This run uses the IHP SG13G2 PDK with a modified .lib file. The gates' delay, capacitance and power values were changed, so the results differ from those of the original IHP SG13G2. The other PDK files (.lef, .gds, wire RC) are unchanged.

===== src/rtl/l1_l2_request_arbiter_pkg.sv =====
// Shared L1->L2 request types: packet layout, requester unit encodings and arbiter FSM states.
// Every block on the L1/L2 request path imports this package.
package l1_l2_request_arbiter_pkg;

  localparam int CORE_W = 2;
  localparam int ADDR_W = 32;
  localparam int DATA_W = 32;

  localparam int REQ_ICACHE = 0;
  localparam int REQ_DCACHE = 1;
  localparam int REQ_STB    = 2;

  typedef enum logic [1:0] {
    UNIT_ICACHE = 2'd0,
    UNIT_DCACHE = 2'd1,
    UNIT_STB    = 2'd2,
    UNIT_RSVD   = 2'd3
  } unit_id_t;

  typedef struct packed {
    logic              valid;
    logic [CORE_W-1:0] core;
    unit_id_t          unit_id;
    logic              wr;
    logic [ADDR_W-1:0] addr;
    logic [DATA_W-1:0] data;
  } l2req_packet_t;

  typedef enum logic {
    IDLE    = 1'b0,
    PRESENT = 1'b1
  } arb_state_t;

  // Marks a packet as owned by this core and live on the L2 request bus.
  function automatic l2req_packet_t stamp_packet(l2req_packet_t p, logic [CORE_W-1:0] core);
    l2req_packet_t r;
    r       = p;
    r.valid = 1'b1;
    r.core  = core;
    return r;
  endfunction

endpackage


===== src/rtl/l1_l2_request_arbiter_if.sv =====
// Requester-side and L2-side signals of the L1->L2 request arbiter.
// master is the arbiter's view; slave is the view of the surrounding requesters and L2.
interface l1_l2_request_arbiter_if
  import l1_l2_request_arbiter_pkg::*;
#(
  parameter int NUM_REQ = 3
);

  logic          [NUM_REQ-1:0] req_i;
  l2req_packet_t [NUM_REQ-1:0] req_packet_i;
  logic          [NUM_REQ-1:0] grant_o;
  logic                        l2req_ready;
  l2req_packet_t               l2req_packet;
  logic                        pc_event_l2_stall;

  modport master (
    input  req_i,
    input  req_packet_i,
    input  l2req_ready,
    output grant_o,
    output l2req_packet,
    output pc_event_l2_stall
  );

  modport slave (
    output req_i,
    output req_packet_i,
    output l2req_ready,
    input  grant_o,
    input  l2req_packet,
    input  pc_event_l2_stall
  );

endinterface


===== src/rtl/l1_l2_request_arbiter_rr.sv =====
// Generic round-robin picker: first set request at or above pointer, wrapping modulo N.
// Purely combinational; the caller owns the pointer and decides when a grant is taken.
module rr_arbiter #(
  parameter  int N  = 3,
  localparam int PW = (N > 1) ? $clog2(N) : 1
) (
  input  logic [N-1:0]  request,
  input  logic [PW-1:0] pointer,
  output logic [N-1:0]  grant
);

  int            pos;
  logic [PW-1:0] idx;
  logic          found;

  always_comb begin
    grant = '0;
    found = 1'b0;
    pos   = 0;
    idx   = '0;
    for (int k = 0; k < N; k++) begin
      pos = (int'(pointer) + k) % N;
      idx = PW'(pos);
      if (!found && request[idx]) begin
        grant[idx] = 1'b1;
        found      = 1'b1;
      end
    end
  end

endmodule


===== src/rtl/l1_l2_request_arbiter.sv =====
// Round-robin arbiter from the L1 miss queues / store buffer into one registered L2 request slot.
// Latency 1 cycle grant->valid; slot holds bit-stable and withholds grants while l2req_ready is low.
module l1_l2_request_arbiter
  import l1_l2_request_arbiter_pkg::*;
#(
  parameter int CORE_ID = 0,
  parameter int NUM_REQ = 3
) (
  input  logic                    clk,
  input  logic                    reset_n,
  l1_l2_request_arbiter_if.master bus
);

  localparam int PW = (NUM_REQ > 1) ? $clog2(NUM_REQ) : 1;

  arb_state_t          state;
  arb_state_t          state_nxt;
  logic [PW-1:0]       rr_ptr;
  logic [PW-1:0]       rr_ptr_nxt;
  l2req_packet_t       pkt_q;
  l2req_packet_t       pkt_nxt;
  logic [NUM_REQ-1:0]  arb_grant;
  logic [NUM_REQ-1:0]  grant;
  logic                load_ok;
  l2req_packet_t       sel_pkt;
  logic [PW-1:0]       grant_idx;

  rr_arbiter #(.N(NUM_REQ)) u_rr (
    .request (bus.req_i),
    .pointer (rr_ptr),
    .grant   (arb_grant)
  );

  // The slot can take a new packet when empty, or when its current one leaves this cycle.
  assign load_ok = (state == IDLE) || ((state == PRESENT) && bus.l2req_ready);
  assign grant   = (load_ok && reset_n) ? arb_grant : '0;

  always_comb begin
    sel_pkt   = '0;
    grant_idx = '0;
    for (int i = 0; i < NUM_REQ; i++) begin
      if (grant[i]) begin
        sel_pkt   = bus.req_packet_i[i];
        grant_idx = PW'(i);
      end
    end
  end

  always_comb begin
    state_nxt  = state;
    pkt_nxt    = pkt_q;
    rr_ptr_nxt = rr_ptr;
    if (load_ok) begin
      if (|grant) begin
        state_nxt  = PRESENT;
        pkt_nxt    = stamp_packet(sel_pkt, CORE_W'(CORE_ID));
        rr_ptr_nxt = (grant_idx == PW'(NUM_REQ - 1)) ? '0 : grant_idx + PW'(1);
      end else begin
        state_nxt  = IDLE;
        pkt_nxt    = '0;
      end
    end
  end

  always_ff @(posedge clk or negedge reset_n) begin
    if (!reset_n) begin
      state <= IDLE;
    end else begin
      state <= state_nxt;
    end
  end

  always_ff @(posedge clk or negedge reset_n) begin
    if (!reset_n) begin
      pkt_q  <= '0;
      rr_ptr <= '0;
    end else begin
      pkt_q  <= pkt_nxt;
      rr_ptr <= rr_ptr_nxt;
    end
  end

  assign bus.grant_o           = grant;
  assign bus.l2req_packet      = pkt_q;
  assign bus.pc_event_l2_stall = (state == PRESENT) && !bus.l2req_ready;

  a_grant_onehot0 : assert property (@(posedge clk) disable iff (!reset_n)
    $onehot0(bus.grant_o));

  a_grant_has_req : assert property (@(posedge clk) disable iff (!reset_n)
    ((bus.grant_o & ~bus.req_i) == '0));

endmodule


===== src/flat_wrapper.sv =====
// flat-port wrapper written by rule: the top's interface ports become plain ports
module l1_l2_request_arbiter_flat import l1_l2_request_arbiter_pkg::*;
#(
  parameter int CORE_ID = 0,
  parameter int NUM_REQ = 3
)
  (clk, reset_n, bus_req_i, bus_req_packet_i, bus_l2req_ready, bus_grant_o, bus_l2req_packet, bus_pc_event_l2_stall);
  l1_l2_request_arbiter_if #(.NUM_REQ(NUM_REQ)) bus_i ();
  input  logic clk;
  input  logic reset_n;
  input wire logic [$bits(bus_i.req_i)-1:0] bus_req_i;
  input wire logic [$bits(bus_i.req_packet_i)-1:0] bus_req_packet_i;
  input wire logic [$bits(bus_i.l2req_ready)-1:0] bus_l2req_ready;
  output wire logic [$bits(bus_i.grant_o)-1:0] bus_grant_o;
  output wire logic [$bits(bus_i.l2req_packet)-1:0] bus_l2req_packet;
  output wire logic [$bits(bus_i.pc_event_l2_stall)-1:0] bus_pc_event_l2_stall;
  assign bus_i.req_i = bus_req_i;
  assign bus_i.req_packet_i = bus_req_packet_i;
  assign bus_i.l2req_ready = bus_l2req_ready;
  assign bus_grant_o = bus_i.grant_o;
  assign bus_l2req_packet = bus_i.l2req_packet;
  assign bus_pc_event_l2_stall = bus_i.pc_event_l2_stall;
  l1_l2_request_arbiter #(.CORE_ID(CORE_ID), .NUM_REQ(NUM_REQ)) u_core (.clk(clk), .reset_n(reset_n), .bus(bus_i));
endmodule

===== config.mk =====
export PLATFORM = ihp-sg13g2
export DESIGN_NAME = l1_l2_request_arbiter_flat
export DESIGN_NICKNAME = d
export VERILOG_FILES = /design/src/rtl/l1_l2_request_arbiter_pkg.sv /design/src/rtl/l1_l2_request_arbiter_if.sv /design/src/rtl/l1_l2_request_arbiter_rr.sv /design/src/rtl/l1_l2_request_arbiter.sv /design/src/flat_wrapper.sv
export SDC_FILE = /design/constraint.sdc
export NUM_CORES = 1
export LEC_CHECK = 0
export ABC_AREA = 1
export BUFFER_PORTS_ARGS = -buffer_cell sg13g2_buf_2
export CAP_MARGIN = 20
export CORE_MARGIN = 20
export CORE_UTILIZATION = 48
export DETAILED_ROUTE_END_ITERATION = 6
export HOLD_SLACK_MARGIN = 0.15
export LIB_FILES = /design/modified/sg13g2_stdcell_typ_1p20V_25C.lib
export PLACE_DENSITY = 0.86
export SLEW_MARGIN = 20
export SYNTH_ARGS = -nofsm -noshare
export SYNTH_HDL_FRONTEND = slang
export SYNTH_SLANG_ARGS = --single-unit

===== constraint.sdc =====
create_clock -name clk -period 1.7 [get_ports clk]
set_clock_uncertainty 0.05 [all_clocks]
set_input_delay 0.085 -clock clk [delete_from_list [all_inputs] [get_ports clk]]
set_output_delay 0.085 -clock clk [all_outputs]
set_load 0.05 [all_outputs]

===== ihp-sg13g2_excerpts/config.mk =====
# Some lines of ihp-sg13g2/config.mk
# The design's config.mk overrides what is set with ?=.
export DONT_USE_CELLS += \
sg13g2_lgcp_1 \
sg13g2_sighold \
sg13g2_slgcp_1 \
sg13g2_dfrbp_2
export CORE_MARGIN ?= 17.5
export PLACE_DENSITY ?= 0.65
export MIN_ROUTING_LAYER    ?= Metal2
export MAX_ROUTING_LAYER    ?= Metal5

===== ihp-sg13g2_excerpts/tech.lef =====
# Some lines of ihp-sg13g2/lef/sg13g2_tech.lef
LAYER Metal2
  TYPE ROUTING ;
  DIRECTION VERTICAL ;
  PITCH 0.48 ;
  WIDTH 0.20 ;
END Metal2
LAYER Metal3
  TYPE ROUTING ;
  DIRECTION HORIZONTAL ;
  PITCH 0.42 ;
  WIDTH 0.20 ;
END Metal3
LAYER Metal4
  TYPE ROUTING ;
  DIRECTION VERTICAL ;
  PITCH 0.48 ;
  WIDTH 0.20 ;
END Metal4
LAYER Metal5
  TYPE ROUTING ;
  DIRECTION HORIZONTAL ;
  PITCH 0.42 ;
  WIDTH 0.20 ;
END Metal5
# Some lines of ihp-sg13g2/lef/sg13g2_stdcell.lef
SITE CoreSite
  CLASS CORE ;
  SIZE 0.48 BY 3.78 ;
END CoreSite

===== ihp-sg13g2_excerpts/setRC.tcl =====
# Some lines of ihp-sg13g2/setRC.tcl
# kohm/um and pF/um, for estimates until the routed wires are extracted.
set_layer_rc -layer Metal2 -resistance 2.53519E-03 -capacitance 1.69121E-04
set_layer_rc -layer Metal3 -resistance 1.54329E-03 -capacitance 1.82832E-04
set_layer_rc -layer Metal4 -resistance 6.31424E-04 -capacitance 1.66454E-04
set_layer_rc -layer Metal5 -resistance 6.84051E-04 -capacitance 8.57431E-05
set_wire_rc -signal -resistance 2.07259E-03 -capacitance 1.73072E-04
set_wire_rc -clock -resistance 2.48603E-03 -capacitance 1.44812E-04

===== ihp-sg13g2_excerpts/modified/cells.lib =====
/* Modified .lib (not the original IHP SG13G2 values) */
/* Excerpt of the modified library that the flow read. It holds, for a selection of cell families,
   the type with the most instances after synthesis of run 1. Some cells of the worst setup path
   after layout of run 1 are included. Some of that path's arcs have their delay table, with only
   the index points near the path's slews and loads. The other tables are samples, cut to their
   first index points. Everything else is left out. */
/* /design/modified/sg13g2_stdcell_typ_1p20V_25C.lib (modified) */
library (sg13g2_stdcell_typ_1p20V_25C) {
  delay_model : table_lookup;
  capacitive_load_unit (1,pf);
  leakage_power_unit : "1pW";
  time_unit : "1ns";
  voltage_unit : "1V";
  input_threshold_pct_fall : 50;
  input_threshold_pct_rise : 50;
  nom_voltage : 1.2;
  output_threshold_pct_fall : 50;
  output_threshold_pct_rise : 50;
  slew_lower_threshold_pct_fall : 20;
  slew_lower_threshold_pct_rise : 20;
  slew_upper_threshold_pct_fall : 80;
  slew_upper_threshold_pct_rise : 80;
  power_lut_template (POWER_7x7ds1) {
    variable_1 : input_transition_time;
    variable_2 : total_output_net_capacitance;
  }
  lu_table_template (TIMING_DELAY_7x7ds1) {
    variable_1 : input_net_transition;
    variable_2 : total_output_net_capacitance;
  }
  power_lut_template (passive_POWER_7x1ds1) {
    variable_1 : input_transition_time;
  }
  cell (sg13g2_a21oi_2) {
    area : 14.5152;
    cell_leakage_power : 132.789;
    pin (Y) {
      direction : "output";
      function : "!((A1*A2)+B1)";
      max_capacitance : 0.6;
      timing () {
        related_pin : "A1";
        timing_sense : negative_unate;
        timing_type : combinational;
        cell_rise (TIMING_DELAY_7x7ds1) {
          index_1 ("0.0186, 0.0966");
          index_2 ("0.001, 0.0468");
          values ( \
            "0.0580573, 0.242787", \
            "0.0915251, 0.286814" \
          );
        }
      }
    }
    pin (A1) {
      direction : "input";
      capacitance : 0.00540613;
    }
    pin (A2) {
      direction : "input";
      capacitance : 0.00565466;
    }
    pin (B1) {
      direction : "input";
      capacitance : 0.0052453;
    }
  }
  cell (sg13g2_buf_1) {
    area : 7.2576;
    cell_leakage_power : 49.6426;
    pin (X) {
      direction : "output";
      function : "A";
      max_capacitance : 0.3;
      timing () {
        related_pin : "A";
        timing_sense : positive_unate;
        timing_type : combinational;
        cell_rise (TIMING_DELAY_7x7ds1) {
          index_1 ("0.0186, 0.0966");
          index_2 ("0.001, 0.0234, 0.039");
          values ( \
            "0.0516889, 0.119928, 0.165247", \
            "0.0862933, 0.155197, 0.20059" \
          );
        }
      }
    }
    pin (A) {
      direction : "input";
      capacitance : 0.00230866;
    }
  }
  cell (sg13g2_buf_8) {
    area : 23.5872;
    pin (X) {
      direction : "output";
      function : "A";
      max_capacitance : 2.4;
      timing () {
        related_pin : "A";
        timing_sense : positive_unate;
        timing_type : combinational;
        cell_rise (TIMING_DELAY_7x7ds1) {
          index_1 ("0.0186, 0.0966");
          index_2 ("0.001, 0.1872, 0.312");
          values ( \
            "0.0581052, 0.133859, 0.179481", \
            "0.0974256, 0.174403, 0.21987" \
          );
        }
      }
    }
    pin (A) {
      direction : "input";
      capacitance : 0.0087371;
    }
  }
  cell (sg13g2_dfrbpq_1) {
    area : 48.9888;
    cell_leakage_power : 250.153;
    pin (Q) {
      direction : "output";
      function : "IQ";
      max_capacitance : 0.3;
    }
    pin (CLK) {
      direction : "input";
      capacitance : 0.0026035;
      internal_power () {
        rise_power (passive_POWER_7x1ds1) {
          index_1 ("0.0186, 0.0966, 0.174");
          values ( \
            "0.00872697, 0.0084218, 0.00844265" \
          );
        }
      }
    }
    pin (D) {
      direction : "input";
      capacitance : 0.00133444;
    }
    pin (RESET_B) {
      direction : "input";
      capacitance : 0.00478146;
    }
    ff (IQ,IQN) {
      clear : "RESET_B'";
      clocked_on : "CLK";
      next_state : "D";
    }
  }
  cell (sg13g2_dfrbpq_2) {
    area : 50.8032;
    pin (Q) {
      direction : "output";
      function : "IQ";
      max_capacitance : 0.6;
      timing () {
        related_pin : "CLK";
        timing_sense : non_unate;
        timing_type : rising_edge;
        cell_rise (TIMING_DELAY_7x7ds1) {
          index_1 ("0.0186, 0.0966");
          index_2 ("0.001, 0.0468");
          values ( \
            "0.200975, 0.287094", \
            "0.246034, 0.332142" \
          );
        }
      }
    }
    pin (CLK) {
      direction : "input";
      capacitance : 0.00261232;
    }
    pin (D) {
      direction : "input";
      capacitance : 0.00133788;
    }
    pin (RESET_B) {
      direction : "input";
      capacitance : 0.00482288;
    }
    ff (IQ,IQN) {
      clear : "RESET_B'";
      clocked_on : "CLK";
      next_state : "D";
    }
  }
  cell (sg13g2_inv_1) {
    area : 5.4432;
    cell_leakage_power : 39.692;
    pin (Y) {
      direction : "output";
      function : "!(A)";
      max_capacitance : 0.3;
      timing () {
        related_pin : "A";
        timing_sense : negative_unate;
        timing_type : combinational;
        cell_fall (TIMING_DELAY_7x7ds1) {
          index_1 ("0.0186, 0.0966");
          index_2 ("0.001, 0.0234, 0.039");
          values ( \
            "0.0210768, 0.0764771, 0.113004", \
            "0.0420653, 0.124921, 0.164811" \
          );
        }
      }
    }
    pin (A) {
      direction : "input";
      capacitance : 0.00367034;
    }
  }
  cell (sg13g2_nand2_1) {
    area : 7.2576;
    cell_leakage_power : 43.0602;
    pin (Y) {
      direction : "output";
      function : "!(A*B)";
      max_capacitance : 0.3;
      timing () {
        related_pin : "B";
        timing_sense : negative_unate;
        timing_type : combinational;
        cell_fall (TIMING_DELAY_7x7ds1) {
          index_1 ("0.0966, 0.174");
          index_2 ("0.001, 0.0234");
          values ( \
            "0.0793936, 0.21953", \
            "0.0983817, 0.261157" \
          );
        }
      }
      internal_power () {
        related_pin : "B";
        rise_power (POWER_7x7ds1) {
          index_1 ("0.0186, 0.0966, 0.174");
          index_2 ("0.001, 0.0234, 0.039");
          values ( \
            "0.00189897, 0.0020426, 0.00201857", \
            "0.00175046, 0.00191008, 0.00191514", \
            "0.00186371, 0.00185004, 0.00188617" \
          );
        }
      }
    }
    pin (A) {
      direction : "input";
      capacitance : 0.00308795;
    }
    pin (B) {
      direction : "input";
      capacitance : 0.00318659;
    }
  }
  cell (sg13g2_nor2_2) {
    area : 10.8864;
    pin (Y) {
      direction : "output";
      function : "!(A+B)";
      max_capacitance : 0.3;
      timing () {
        related_pin : "A";
        timing_sense : negative_unate;
        timing_type : combinational;
        cell_rise (TIMING_DELAY_7x7ds1) {
          index_1 ("0.0186, 0.0966");
          index_2 ("0.001, 0.0234");
          values ( \
            "0.0386067, 0.104079", \
            "0.0614735, 0.13416" \
          );
        }
      }
      timing () {
        related_pin : "B";
        timing_sense : negative_unate;
        timing_type : combinational;
        cell_rise (TIMING_DELAY_7x7ds1) {
          index_1 ("0.0186, 0.0966");
          index_2 ("0.001, 0.0234");
          values ( \
            "0.0304397, 0.0973309", \
            "0.0505532, 0.130577" \
          );
        }
      }
    }
    pin (A) {
      direction : "input";
      capacitance : 0.00615152;
    }
    pin (B) {
      direction : "input";
      capacitance : 0.00594058;
    }
  }
  cell (sg13g2_nor3_1) {
    area : 9.072;
    cell_leakage_power : 49.4437;
    pin (Y) {
      direction : "output";
      function : "!(A+B+C)";
      max_capacitance : 0.3;
      internal_power () {
        related_pin : "C";
        rise_power (POWER_7x7ds1) {
          index_1 ("0.0186, 0.0966");
          index_2 ("0.001, 0.0234");
          values ( \
            "0.00190287, 0.00211219", \
            "0.0018164, 0.00197476" \
          );
        }
      }
    }
    pin (A) {
      direction : "input";
      capacitance : 0.00319164;
    }
    pin (B) {
      direction : "input";
      capacitance : 0.0032036;
    }
    pin (C) {
      direction : "input";
      capacitance : 0.00307269;
    }
  }
  cell (sg13g2_tielo) {
    area : 7.2576;
    cell_leakage_power : 20.8253;
    pin (L_LO) {
      direction : "output";
      function : "0";
    }
  }
}

# results with the modified .lib
==> Use of the excerpt's cells after synthesis of run 1 <==
{ "synth_cell_usage": {"columns": ["cell", "n", "total_area_um2"], "rows": [
  ["nor3_1", 173, 1569.5],
  ["inv_1", 148, 805.6],
  ["nand2_1", 140, 1016.1],
  ["dfrbpq_1", 70, 3429.2],
  ["buf_1", 24, 174.2],
  ["nor2_2", 10, 108.9],
  ["buf_8", 8, 188.7],
  ["a21oi_2", 1, 14.5],
  ["tielo", 1, 7.3],
  ["other types (11)", 141, 1544.1],
  ["all cells", 716, 8857.9]
]} }

==> Cell delays on the worst setup path of the routed design of run 1 <==
Extracted parasitics: loads include the wires, and delays are computed at the effective capacitance, not at the whole load.
{ "layout_launch": {"path_type": "register -> register", "launch_clock_arrival_ns": 0.3523} }
{ "layout_arcs": {"columns": ["cell", "arc", "edge_in_out", "input_wire_delay_ns", "in_slew_ns", "fanout", "load_pF", "arc_delay_ns"], "rows": [
  ["dfrbpq_2", "CLK->Q", "rise->rise", 0.0000, 0.0383, 4, 0.0340, 0.2740],
  ["buf_1", "A->X", "rise->rise", 0.0005, 0.0955, 1, 0.0162, 0.1324],
  ["nor3_2", "A->Y", "rise->fall", 0.0004, 0.0778, 2, 0.0203, 0.0761],
  ["nor2_2", "A->Y", "fall->rise", 0.0004, 0.0627, 2, 0.0154, 0.0962],
  ["inv_1", "A->Y", "rise->fall", 0.0002, 0.0808, 1, 0.0122, 0.0762],
  ["nor2_2", "B->Y", "fall->rise", 0.0002, 0.0578, 2, 0.0174, 0.0940],
  ["nor3_2", "B->Y", "rise->fall", 0.0004, 0.0894, 1, 0.0059, 0.0569],
  ["nor2b_1", "A->Y", "fall->rise", 0.0001, 0.0366, 1, 0.0092, 0.0882],
  ["inv_1", "A->Y", "rise->fall", 0.0001, 0.0912, 1, 0.0134, 0.0853],
  ["nor2_2", "A->Y", "fall->rise", 0.0003, 0.0646, 2, 0.0178, 0.1042],
  ["buf_2", "A->X", "rise->rise", 0.0003, 0.0890, 1, 0.0126, 0.1120],
  ["buf_8", "A->X", "rise->rise", 0.0002, 0.0401, 8, 0.0814, 0.1001],
  ["buf_4", "A->X", "rise->rise", 0.0015, 0.0549, 7, 0.0447, 0.1309],
  ["nor3_1", "C->Y", "rise->fall", 0.0007, 0.0624, 1, 0.0136, 0.0704],
  ["nor3_1", "B->Y", "fall->rise", 0.0003, 0.0818, 1, 0.0074, 0.1461],
  ["nand2_1", "B->Y", "rise->fall", 0.0001, 0.1275, 1, 0.0110, 0.1532]
]} }
{ "layout_capture": {"t_arrival_ns": 2.1547, "required_ns": 1.8340, "path_slack_ns": -0.3208} }

# results with the modified .lib
==> results of run 1 <==
-- cells in the mapped netlist --
master | number | area (µm²)
nor3_1 | 173 | 1570
inv_1 | 148 | 806
nand2_1 | 140 | 1020
dfrbpq_1 | 70 | 3430
nor2b_1 | 70 | 635
nor3_2 | 34 | 555
buf_1 | 24 | 174
nor2_1 | 12 | 87.1
nor2_2 | 10 | 109
buf_2 | 9 | 81.6
buf_8 | 8 | 189
buf_4 | 6 | 87.1
inv_2 | 2 | 14.5
inv_4 | 2 | 21.8
nand2_2 | 2 | 21.8
nand3_1 | 2 | 18.1
a21oi_1 | 1 | 9.07
a21oi_2 | 1 | 14.5
nand3b_1 | 1 | 12.7
tielo | 1 | 7.26
-- final cells by class --
class                      instances  area, µm²  share of cell area (%)
multi-input combinational        446       4710                    27.7
inverter                         152        856                    5.04
sequential                        70       3430                    20.2
timing repair buffer             597       7500                    44.1
clock buffer                      27        483                    2.84
tie                                2       14.5                  0.0854
-- per-stage QoR --
stage	setup WS, ns	area, µm²	util, %	total power [µW]	setup TNS (ns)
6_report	-0.321	17000	94.9	9410	-14.02
5_1_grt	-0.380	17000	94.9	9690	-18.89
4_1_cts	-0.0628	16000	89.3	8110	-0.161
3_5_place_dp	-0.169	11800	66.0	6450	-1.62
3_3_place_gp	0.0149	11800	65.8	6380	0
2_1_floorplan	0.175	8870	-	5130	0
-- state kept, by name, summed over array words and instances, names as in the netlist --
signal and count:
u_core.bus.l2req_packet 68, u_core.rr_ptr 2
-- critical path, delay by kind of cell (launching register included) --
family,cells,cell delay [ns]
DFF,1,0.27
buffers and inverters,6,0.64
and+or+nand+nor,9,0.89
-- power by group through the flow --
| stage | Sequential [µW] | Clock (µW) | Combinational, µW |
|---|---|---|---|
| 3_3_place_gp | 2610 | 0 | 3770 |
| 6_report | 2690 | 1220 | 5500 |
| 2_1_floorplan | 3410 | 0 | 1710 |
| 5_1_grt | 2710 | 1280 | 5700 |
| 4_1_cts | 2610 | 1140 | 4360 |
| 3_5_place_dp | 2620 | 0 | 3840 |
-- metal layers --
metal,vias to the layer above,wire [µm]
Metal1,3409,-
Metal4,32,12300
Metal2,3962,21200
Metal3,1159,16100
Metal5,-,166
-- path summary, 6_finish.rpt --
path                                             from                          end  slack (ns)  cells past startpoint
max                                  u_core.rr_ptr[1]  u_core.bus.l2req_packet[27]       -0.32                     15
min                        u_core.bus.l2req_packet[8]   u_core.bus.l2req_packet[8]        0.33                      2
max reg2reg                          u_core.rr_ptr[1]  u_core.bus.l2req_packet[27]       -0.32                     15
min reg2reg                u_core.bus.l2req_packet[8]   u_core.bus.l2req_packet[8]        0.33                      2
max in group asynchronous                     reset_n  u_core.bus.l2req_packet[14]        0.33                      5
min in group asynchronous                     reset_n  u_core.bus.l2req_packet[44]        0.34                      2
-- kinds of logic (layout without fill, tap and decap cells) --
family	after synthesis	count (layout)	share of synthesized area (%)
simple gates	444	444	45.4
compound gates	2	2	0.266
other cells	1	2	0.0819
buf+inv	199	776	15.5
flops	70	70	38.7
-- what timing repair did --
item,4_1_cts,5_1_grt
endpoints found under the hold margin,70,0
cloned,0,0
pin swaps,20,27
setup buffers,19,7
endpoints found under the setup margin,62,73
hold buffers,203,0
gates resized for setup,43,155
==> results.ini, run 1 <==
[synthesis]
yosysUniqueCellTypes=20
synth_area_um2=8860
yosysWarningCount=1
avgSynthCellArea_um2=12.4
syn_inst=716
synth_seq_cells=70
yosysSeqAreaShare_pct=38.7

[final_layout]
drive_gt1_share_pct=42.1
fin_cells=1294
final_cell_mix=buf_2 (298), dlygate4sd3_1 (203), inv_1 (146), nor3_1 (127), nand2_1 (123)
final_nets=1502
final_common_cell=buf_2
antenna_cells=0
syn2layout_area_growth_pct=91.9
nFillCells=306

[routing]
drcViolationCount=0
via_per_inst=6.62
wl_per_cell_um=38.4
num_vias=8562
ant_nets=0
dr.pass1.iters=4
drt_iter0_drc=938
routed_wl_um=49700

[timing]
setup_ws_ns=-0.321
max_slew.worst_pin.slew_ns=0.283
fanout_violations=1
maxSlewViolCount=0
setup_viol=73
fin_crit_sh_pct=119
period_needed_ns=2.02
rsz0062_at_grt=yes
holdWs_ns=0.328
hold_viol_final=0
relSlewSlack_pct=88.7
fmax_mhz=495

[global_route]
grt_max_degree=17
use_metal3_pct=20.2
grtUsageTotal_pct=18.3
grt_pass1_vias=7497
grt.metal4_usage_pct=9.77
antenna_found_initial=0
grt_pass1_wl_um=60600
metal2_usage_pct=47.7
grt-ovfl-total=0
top_usage_layer=Metal2

[die]
num_rows=35
fp.dieArea_um2=30900
die_w_um=176
taps=0
initial_core_util_pct=49.5
num_io_pins=290
coreArea_um2=17900
die_height_um=176

[power]
combPwrFrac_pct=58.5
leakage_uw=0.145
seqPwrFrac_pct=28.6
netSwitchingFraction_pct=46.6
irDropWorstVdd_mv=17.4
p_switching_uw=4380
powerDensity_nw_per_um2=554
clockPowerShare_pct=12.9
p_int_uw=5020

[setup_path]
worstSetupEndpointType=register
path_cells=buf_1 -> nor3_2 -> nor2_2 -> inv_1 -> nor2_2 -> nor3_2 -> nor2b_1 -> inv_1 -> nor2_2 -> buf_2 -> buf_8 -> buf_4 -> nor3_1 -> nor3_1 -> nand2_1
worst_ep_required_time_ns=1.83
crit_fanout=8
crit_top_cell=nor2_2
max_stage_delay_ns=0.27
slowest_stage=dfrbpq_2
arrival_ns=2.15
start_kind=register
crit_type=register to register

[cts]
clock_latency_ns=0.35
path_clk_slew_ns=0.04
clock_sinks=70
cts_made_buffers=17
cts_buffer_depth=2
cts_tree=built
root_buffer=buf_4
htree_levels=4

[run]
drv_cap=0

[placement]
placed_cells=1039
gp_congestion=0.609
hpwlAfterDp_um=21200
io_buffers=278

[outcome]
violations=max-fanout violations, negative setup slack
status=finished, violations left

[hold_path]
hp-class=register to register

(Power assumes the default switching activity.)
==> run 2, diff against run 1 <==
--- a/config.mk
+++ b/config.mk
@@ -7,8 +7,6 @@
 export LEC_CHECK = 0
 export ABC_AREA = 1
 export BUFFER_PORTS_ARGS = -buffer_cell sg13g2_buf_2
-export CAP_MARGIN = 20
-export CORE_MARGIN = 20
 export CORE_UTILIZATION = 48
 export DETAILED_ROUTE_END_ITERATION = 6
 export HOLD_SLACK_MARGIN = 0.15
@@ -18,3 +16,4 @@
 export SYNTH_ARGS = -nofsm -noshare
 export SYNTH_HDL_FRONTEND = slang
 export SYNTH_SLANG_ARGS = --single-unit
+export TNS_END_PERCENT = 10
# results with the modified .lib
==> results.ini, run 2 (synthesis gave the netlist of run 1 again) <==
[routing]
drt_iter0_drc=911  ; -2.9%
wl_per_cell_um=34.7  ; -9.7%
via_per_inst=6.39  ; -3.5%
dr.pass1.iters=5  ; +1
num_vias=8307  ; -3.0%
drcViolationCount=0  ; unchanged
routed_wl_um=45100  ; -9.2%
ant_nets=0  ; unchanged

[die]
num_rows=35  ; unchanged
die_w_um=171  ; -2.8%
num_io_pins=290  ; unchanged
initial_core_util_pct=49.5  ; unchanged
coreArea_um2=17900  ; unchanged
fp.dieArea_um2=29200  ; -5.6%
die_height_um=171  ; -2.8%
taps=0  ; unchanged

[power]
leakage_uw=0.143  ; -1.2%
p_switching_uw=4130  ; -5.7%
seqPwrFrac_pct=29.2  ; +0.6 points
netSwitchingFraction_pct=45.5  ; -1.1 points
irDropWorstVdd_mv=8.96  ; -49%
clockPowerShare_pct=12.9  ; about the same
combPwrFrac_pct=57.9  ; -0.6 points
p_int_uw=4950  ; -1.5%
powerDensity_nw_per_um2=541  ; -2.2%

[timing]
fanout_violations=1  ; unchanged
period_needed_ns=1.97  ; -0.0480 ns
setup_viol=73  ; unchanged
max_slew.worst_pin.slew_ns=0.322  ; +0.0385 ns
fin_crit_sh_pct=116  ; -2.8 points
fmax_mhz=507  ; +2.4%
rsz0062_at_grt=yes
holdWs_ns=0.331  ; +0.00339 ns
relSlewSlack_pct=87.2  ; -1.5 points
maxSlewViolCount=0  ; unchanged
setup_ws_ns=-0.273  ; +0.0480 ns
hold_viol_final=0  ; unchanged

[setup_path]
crit_family=simple AND/OR/NAND/NOR gates
cp_num_buf_inv=5  ; -1
arrival_ns=2.11  ; -0.04 ns
max_stage_delay_ns=0.25  ; -0.02 ns
worstReg2RegStart=u_core.rr_ptr[1]
reg2reg_depth=15  ; unchanged
worst_ep_required_time_ns=1.83  ; about the same
crit_type=register to register
path_cells=buf_1 -> nor2_2 -> nor2_1 -> nor3_1 -> nor2_2 -> buf_1 -> nand2_2 -> nor2_2 -> nor2_2 -> buf_8 -> buf_2 -> buf_4 -> nor3_1 -> nor3_1 -> nand2_1
regToRegEndpoint=u_core.bus.l2req_packet[10]
worstSetupEndpointType=register
reg2reg_slack_ns=-0.27  ; +0.05 ns
crit_fanout=8  ; unchanged
slowest_stage=dfrbpq_2
crit_top_cell=nor2_2
start_kind=register

[final_layout]
nFillCells=385  ; +26%
final_core_util_pct=93.7  ; -1.2 points
multi_input_area_um2=4480  ; -4.8%
final_cell_mix=buf_2 (295), dlygate4sd3_1 (203), inv_1 (146), nor3_1 (141), nand2_1 (129)
syn2layout_area_growth_pct=89.4
final_nets=1509  ; +0.47%
fin_cells=1301  ; +0.54%
antenna_cells=0  ; unchanged
seq_area_um2=3430  ; unchanged
drive_gt1_share_pct=37.8  ; -4.3 points
largest_register_ff_count=68  ; unchanged
final_common_cell=buf_2

[global_route]
grt_pass1_wl_um=57500  ; -5.0%
grt_max_degree=17  ; unchanged
grt_pass1_vias=7362  ; -1.8%
grt-ovfl-total=0  ; unchanged
grtUsageTotal_pct=18.3  ; about the same
antenna_found_initial=0  ; unchanged

[run]
drv_cap=0  ; unchanged

[placement]
placed_cells=1038  ; -0.096%
hpwlAfterDp_um=20700  ; -2.5%
gp_congestion=0.588  ; -3.5%
io_buffers=278  ; unchanged

[hold_path]
min-delay-start=u_core.bus.l2req_packet[32]
hp-class=register to register
hold-path-cell-count=2  ; unchanged
hold_end=u_core.bus.l2req_packet[32]

[cts]
clock_latency_ns=0.35  ; about the same
cts_buffer_depth=2  ; unchanged
htree_levels=4  ; unchanged
cts_made_buffers=17  ; unchanged
path_clk_slew_ns=0.04  ; about the same
clock_sinks=70  ; unchanged
cts_tree=built
root_buffer=buf_4

[outcome]
status=finished, violations left
violations=max-fanout violations, negative setup slack

==> run 2: how the worst max path moves through the flow <==
stage                      from                          end  slack [ns]  depth (start not counted)
4_1_cts        u_core.rr_ptr[1]               bus_grant_o[0]       -0.17                         14
3_3_place_gp   u_core.rr_ptr[1]  u_core.bus.l2req_packet[22]       0.004                         15
2_1_floorplan  u_core.rr_ptr[1]             u_core.rr_ptr[1]        0.17                         13
5_1_grt        u_core.rr_ptr[1]  u_core.bus.l2req_packet[39]       -0.37                         17
6_report       u_core.rr_ptr[1]  u_core.bus.l2req_packet[10]       -0.27                         15
3_5_place_dp   u_core.rr_ptr[1]  u_core.bus.l2req_packet[59]       -0.12                         15
==> run 2: stage by stage <==
stage / setup WS [ns] / power [µW] / instance area, µm² / TNS [ns]
6_report: -0.273 / 9080 / 16800 / -13.41
3_5_place_dp: -0.116 / 6440 / 11800 / -2.14
2_1_floorplan: 0.175 / 5130 / 8870 / 0
4_1_cts: -0.171 / 8160 / 16100 / -4.15
3_3_place_gp: 0.00351 / 6350 / 11800 / 0
5_1_grt: -0.372 / 9430 / 16800 / -20.31
==> run 2: layout make-up <==
| class | instances | area share, % |
|---|---|---|
| clock buffer | 27 | 2.88 |
| inverter | 152 | 5.13 |
| multi-input combinational | 446 | 26.7 |
| sequential | 70 | 20.5 |
| tie | 2 | 0.0865 |
| timing repair buffer | 604 | 44.7 |
==> run 2: what timing repair did <==
action / in CTS / in global routing
hold buffers: 203 / 0
endpoints found under the hold margin: 81 / 0
setup buffers: 25 / 8
gates resized for setup: 46 / 96
setup endpoints to repair: 65 / 73
pin swaps: 11 / 16
==> run 2: worst min-delay path, delay by kind of cell, from the launching register on <==
family	cells	cell delay (ns)
AND/OR/NAND/NOR	2	0.12
flip-flops	1	0.22
==> run 2: layer usage <==
metal | share of wire, % | track usage (%) | wire (µm) | vias to the layer above
Metal5 | 0.053 | 0 | 24 | -
Metal1 | - | - | - | 3415
Metal4 | 24 | 7.64 | 10900 | 12
Metal2 | 46 | 50.1 | 20600 | 3815
Metal3 | 30 | 19.8 | 13600 | 1065
==> run 2: power groups by stage <==
stage          sequential (µW)  clock (µW)  combinational, µW
6_report                  2650        1170               5260
5_1_grt                   2680        1250               5500
4_1_cts                   2610        1150               4410
3_5_place_dp              2610           0               3830
3_3_place_gp              2600           0               3740
2_1_floorplan             3410           0               1710
==> run 3, diff against run 2 <==
--- a/config.mk
+++ b/config.mk
@@ -9,6 +9,7 @@
 export BUFFER_PORTS_ARGS = -buffer_cell sg13g2_buf_2
 export CORE_UTILIZATION = 48
 export DETAILED_ROUTE_END_ITERATION = 6
+export GPL_TIMING_DRIVEN = 0
 export HOLD_SLACK_MARGIN = 0.15
 export LIB_FILES = /design/modified/sg13g2_stdcell_typ_1p20V_25C.lib
 export PLACE_DENSITY = 0.86
==> constraint.sdc (replaced) <==
create_clock -name clk -period 1.7 [get_ports clk]
set_clock_uncertainty 0.05 [all_clocks]
set_input_delay 0.085 -clock clk [delete_from_list [all_inputs] [get_ports clk]]
set_output_delay 0.085 -clock clk [all_outputs]
set_load 0.005 [all_outputs]
# results with the modified .lib
==> results.ini, run 3 (synthesis gave the netlist of run 1 again) <==
[die]
coreArea_um2=17900  ; unchanged
initial_core_util_pct=49.5  ; unchanged
taps=0  ; unchanged
fp.dieArea_um2=29200  ; unchanged
die_height_um=171  ; unchanged
num_io_pins=290  ; unchanged
num_rows=35  ; unchanged
die_w_um=171  ; unchanged

[outcome]
status=finished, violations left
violations=max-fanout violations, negative setup slack

[cts]
clock_latency_ns=0.36  ; about the same
root_buffer=buf_4
cts_tree=built
cts_buffer_depth=2  ; unchanged
htree_levels=4  ; unchanged
clock_sinks=70  ; unchanged
path_clk_slew_ns=0.04  ; about the same
cts_made_buffers=17  ; unchanged

[timing]
relSlewSlack_pct=87.5  ; +0.32 points
max_slew.worst_pin.slew_ns=0.314  ; -0.00793 ns
setup_ws_ns=-0.445  ; -0.172 ns
period_needed_ns=2.14  ; +0.172 ns
fanout_violations=1  ; unchanged
fin_crit_sh_pct=126  ; +10 points
fmax_mhz=466  ; -8.0%
rsz0062_at_grt=yes
hold_viol_final=0  ; unchanged
setup_viol=73  ; unchanged
maxSlewViolCount=0  ; unchanged

[setup_path]
max_stage_delay_ns=0.28  ; +0.03 ns
crit_fanout=4  ; -4
crit_type=register to output port
crit_top_cell=nor2_2
path_cells=buf_1 -> nor2_2 -> nor2_2 -> inv_2 -> nor2_2 -> nor2_2 -> nand3_1 -> nand2_1 -> nand2_2 -> buf_8 -> buf_16 -> buf_16 -> inv_8 -> buf_8
worstSetupEndpointType=output port
worst_ep_required_time_ns=1.56  ; -0.27 ns
start_kind=register
slowest_stage=dfrbpq_2
arrival_ns=2.01  ; -0.10 ns

[final_layout]
final_common_cell=buf_2
largest_register_ff_count=68  ; unchanged
final_nets=1519  ; +0.66%
antenna_cells=0  ; unchanged
final_cell_mix=buf_2 (296), dlygate4sd3_1 (204), inv_1 (144), nor3_1 (123), nand2_1 (115)
fin_area_um2=17500  ; +4.3%
drive_gt1_share_pct=41.1  ; +3.3 points
nFillCells=163  ; -58%
fin_cells=1311  ; +0.77%
syn2layout_area_growth_pct=97.5

[hold_path]
hp-class=input port to async pin

[placement]
gp_congestion=0.590  ; +0.46%
placed_cells=1049  ; +1.1%
io_buffers=278  ; unchanged
hpwlAfterDp_um=22900  ; +11%
dpl_worst_slack_ns=-0.718  ; -0.602 ns
placed_area_um2=11800  ; -0.41%

[power]
combPwrFrac_pct=58.3  ; +0.4 points
seqPwrFrac_pct=28.3  ; -0.9 points
p_int_uw=5570  ; +13%
power_uw=9500  ; +4.6%
p_switching_uw=3940  ; -4.8%
clockPowerShare_pct=13.4  ; +0.5 points
leakage_uw=0.147  ; +2.7%
irDropWorstVdd_mv=9.90  ; +10%
netSwitchingFraction_pct=41.4  ; -4.1 points
powerDensity_nw_per_um2=543  ; +0.35%

[routing]
num_vias=9245  ; +11%
drcViolationCount=0  ; unchanged
via_per_inst=7.05  ; +10%
wl_per_cell_um=41.0  ; +18%
ant_nets=0  ; unchanged
dr.pass1.iters=5  ; unchanged
dr_wl_metal4_um=13600  ; +25%
drt_iter0_drc=1186  ; +30%
routed_wl_um=53700  ; +19%
wl_metal3_um=17600  ; +29%
wl_metal2_um=22300  ; +8.3%

[global_route]
grt_max_degree=17  ; unchanged
antenna_found_initial=0  ; unchanged
grt_pass1_vias=7934  ; +7.8%
grtUsageTotal_pct=20.9  ; +2.6 points
grt-ovfl-total=0  ; unchanged
grt_pass1_wl_um=65100  ; +13%

[run]
drv_cap=0  ; unchanged

-- run 3: changes by cell type in the layout (fill, tap and decap cells not counted), sizes merged --
| cell | previous run | this run |
|---|---|---|
| dlygate4sd3 | 203 | 204 |
| buf | 428 | 437 |
-- run 3: per-layer routing --
metal / GRT usage, % / vias to the layer above / share of wire, %
Metal5: 0 / - / 0.47
Metal3: 24.4 / 1439 / 33
Metal2: 53.5 / 4320 / 41
Metal1: - / 3438 / -
Metal4: 10.3 / 48 / 25
-- run 3: per-stage QoR --
stage | util (%) | setup TNS (ns) | hold slack, ns
2_1_floorplan | - | 0 | 0.151
3_3_place_gp | 63.6 | -32.63 | 0.308
3_5_place_dp | 65.8 | -39.52 | 0.310
4_1_cts | 93.6 | -3.84 | 0.175
5_1_grt | 97.7 | -31.47 | 0.204
6_report | 97.7 | -24.39 | 0.223
-- run 3: path summary, 6_finish.rpt --
check,start,end,slack [ns],cells past startpoint
max,u_core.rr_ptr[1],bus_grant_o[0],-0.44,14
min,reset_n,u_core.bus.l2req_packet[61],0.22,2
max reg2reg,u_core.rr_ptr[1],u_core.bus.l2req_packet[27],-0.41,16
min reg2reg,u_core.bus.l2req_packet[38],u_core.bus.l2req_packet[38],0.35,2
max in group asynchronous,reset_n,u_core.bus.l2req_packet[34],0.43,5
min in group clk,u_core.bus.l2req_packet[38],u_core.bus.l2req_packet[38],0.35,2
-- run 3: area by class of cell --
type                       count  area [µm²]  share of cell area (%)
buffer                        47         782                    4.47
clock buffer                  27         483                    2.76
inverter                     152         860                    4.91
multi-input combinational    446        4650                    26.6
sequential                    70        3430                    19.6
tie                            2        14.5                  0.0830
timing repair buffer         567        7280                    41.6
-- run 3: power groups by stage --
stage	sequential [µW]	combinational [µW]	clock (µW)
5_1_grt	2710	5720	1320
3_5_place_dp	2610	3000	0
4_1_cts	2600	4300	1180
3_3_place_gp	2600	2740	0
2_1_floorplan	2600	1640	0
6_report	2690	5540	1270
-- run 3: critical path, delay by kind of cell (launching register included) --
kind,cells,cell delay (ns)
and+or+nand+nor,7,0.82
buffers and inverters,7,0.56
DFF,1,0.28
-- run 3: what timing repair did --
item	4_1_cts	5_1_grt
hold buffers	203	1
setup endpoints to repair	71	73
setup buffers	17	16
pin swaps	25	40
gates resized for setup	149	97
hold endpoints to repair	72	4
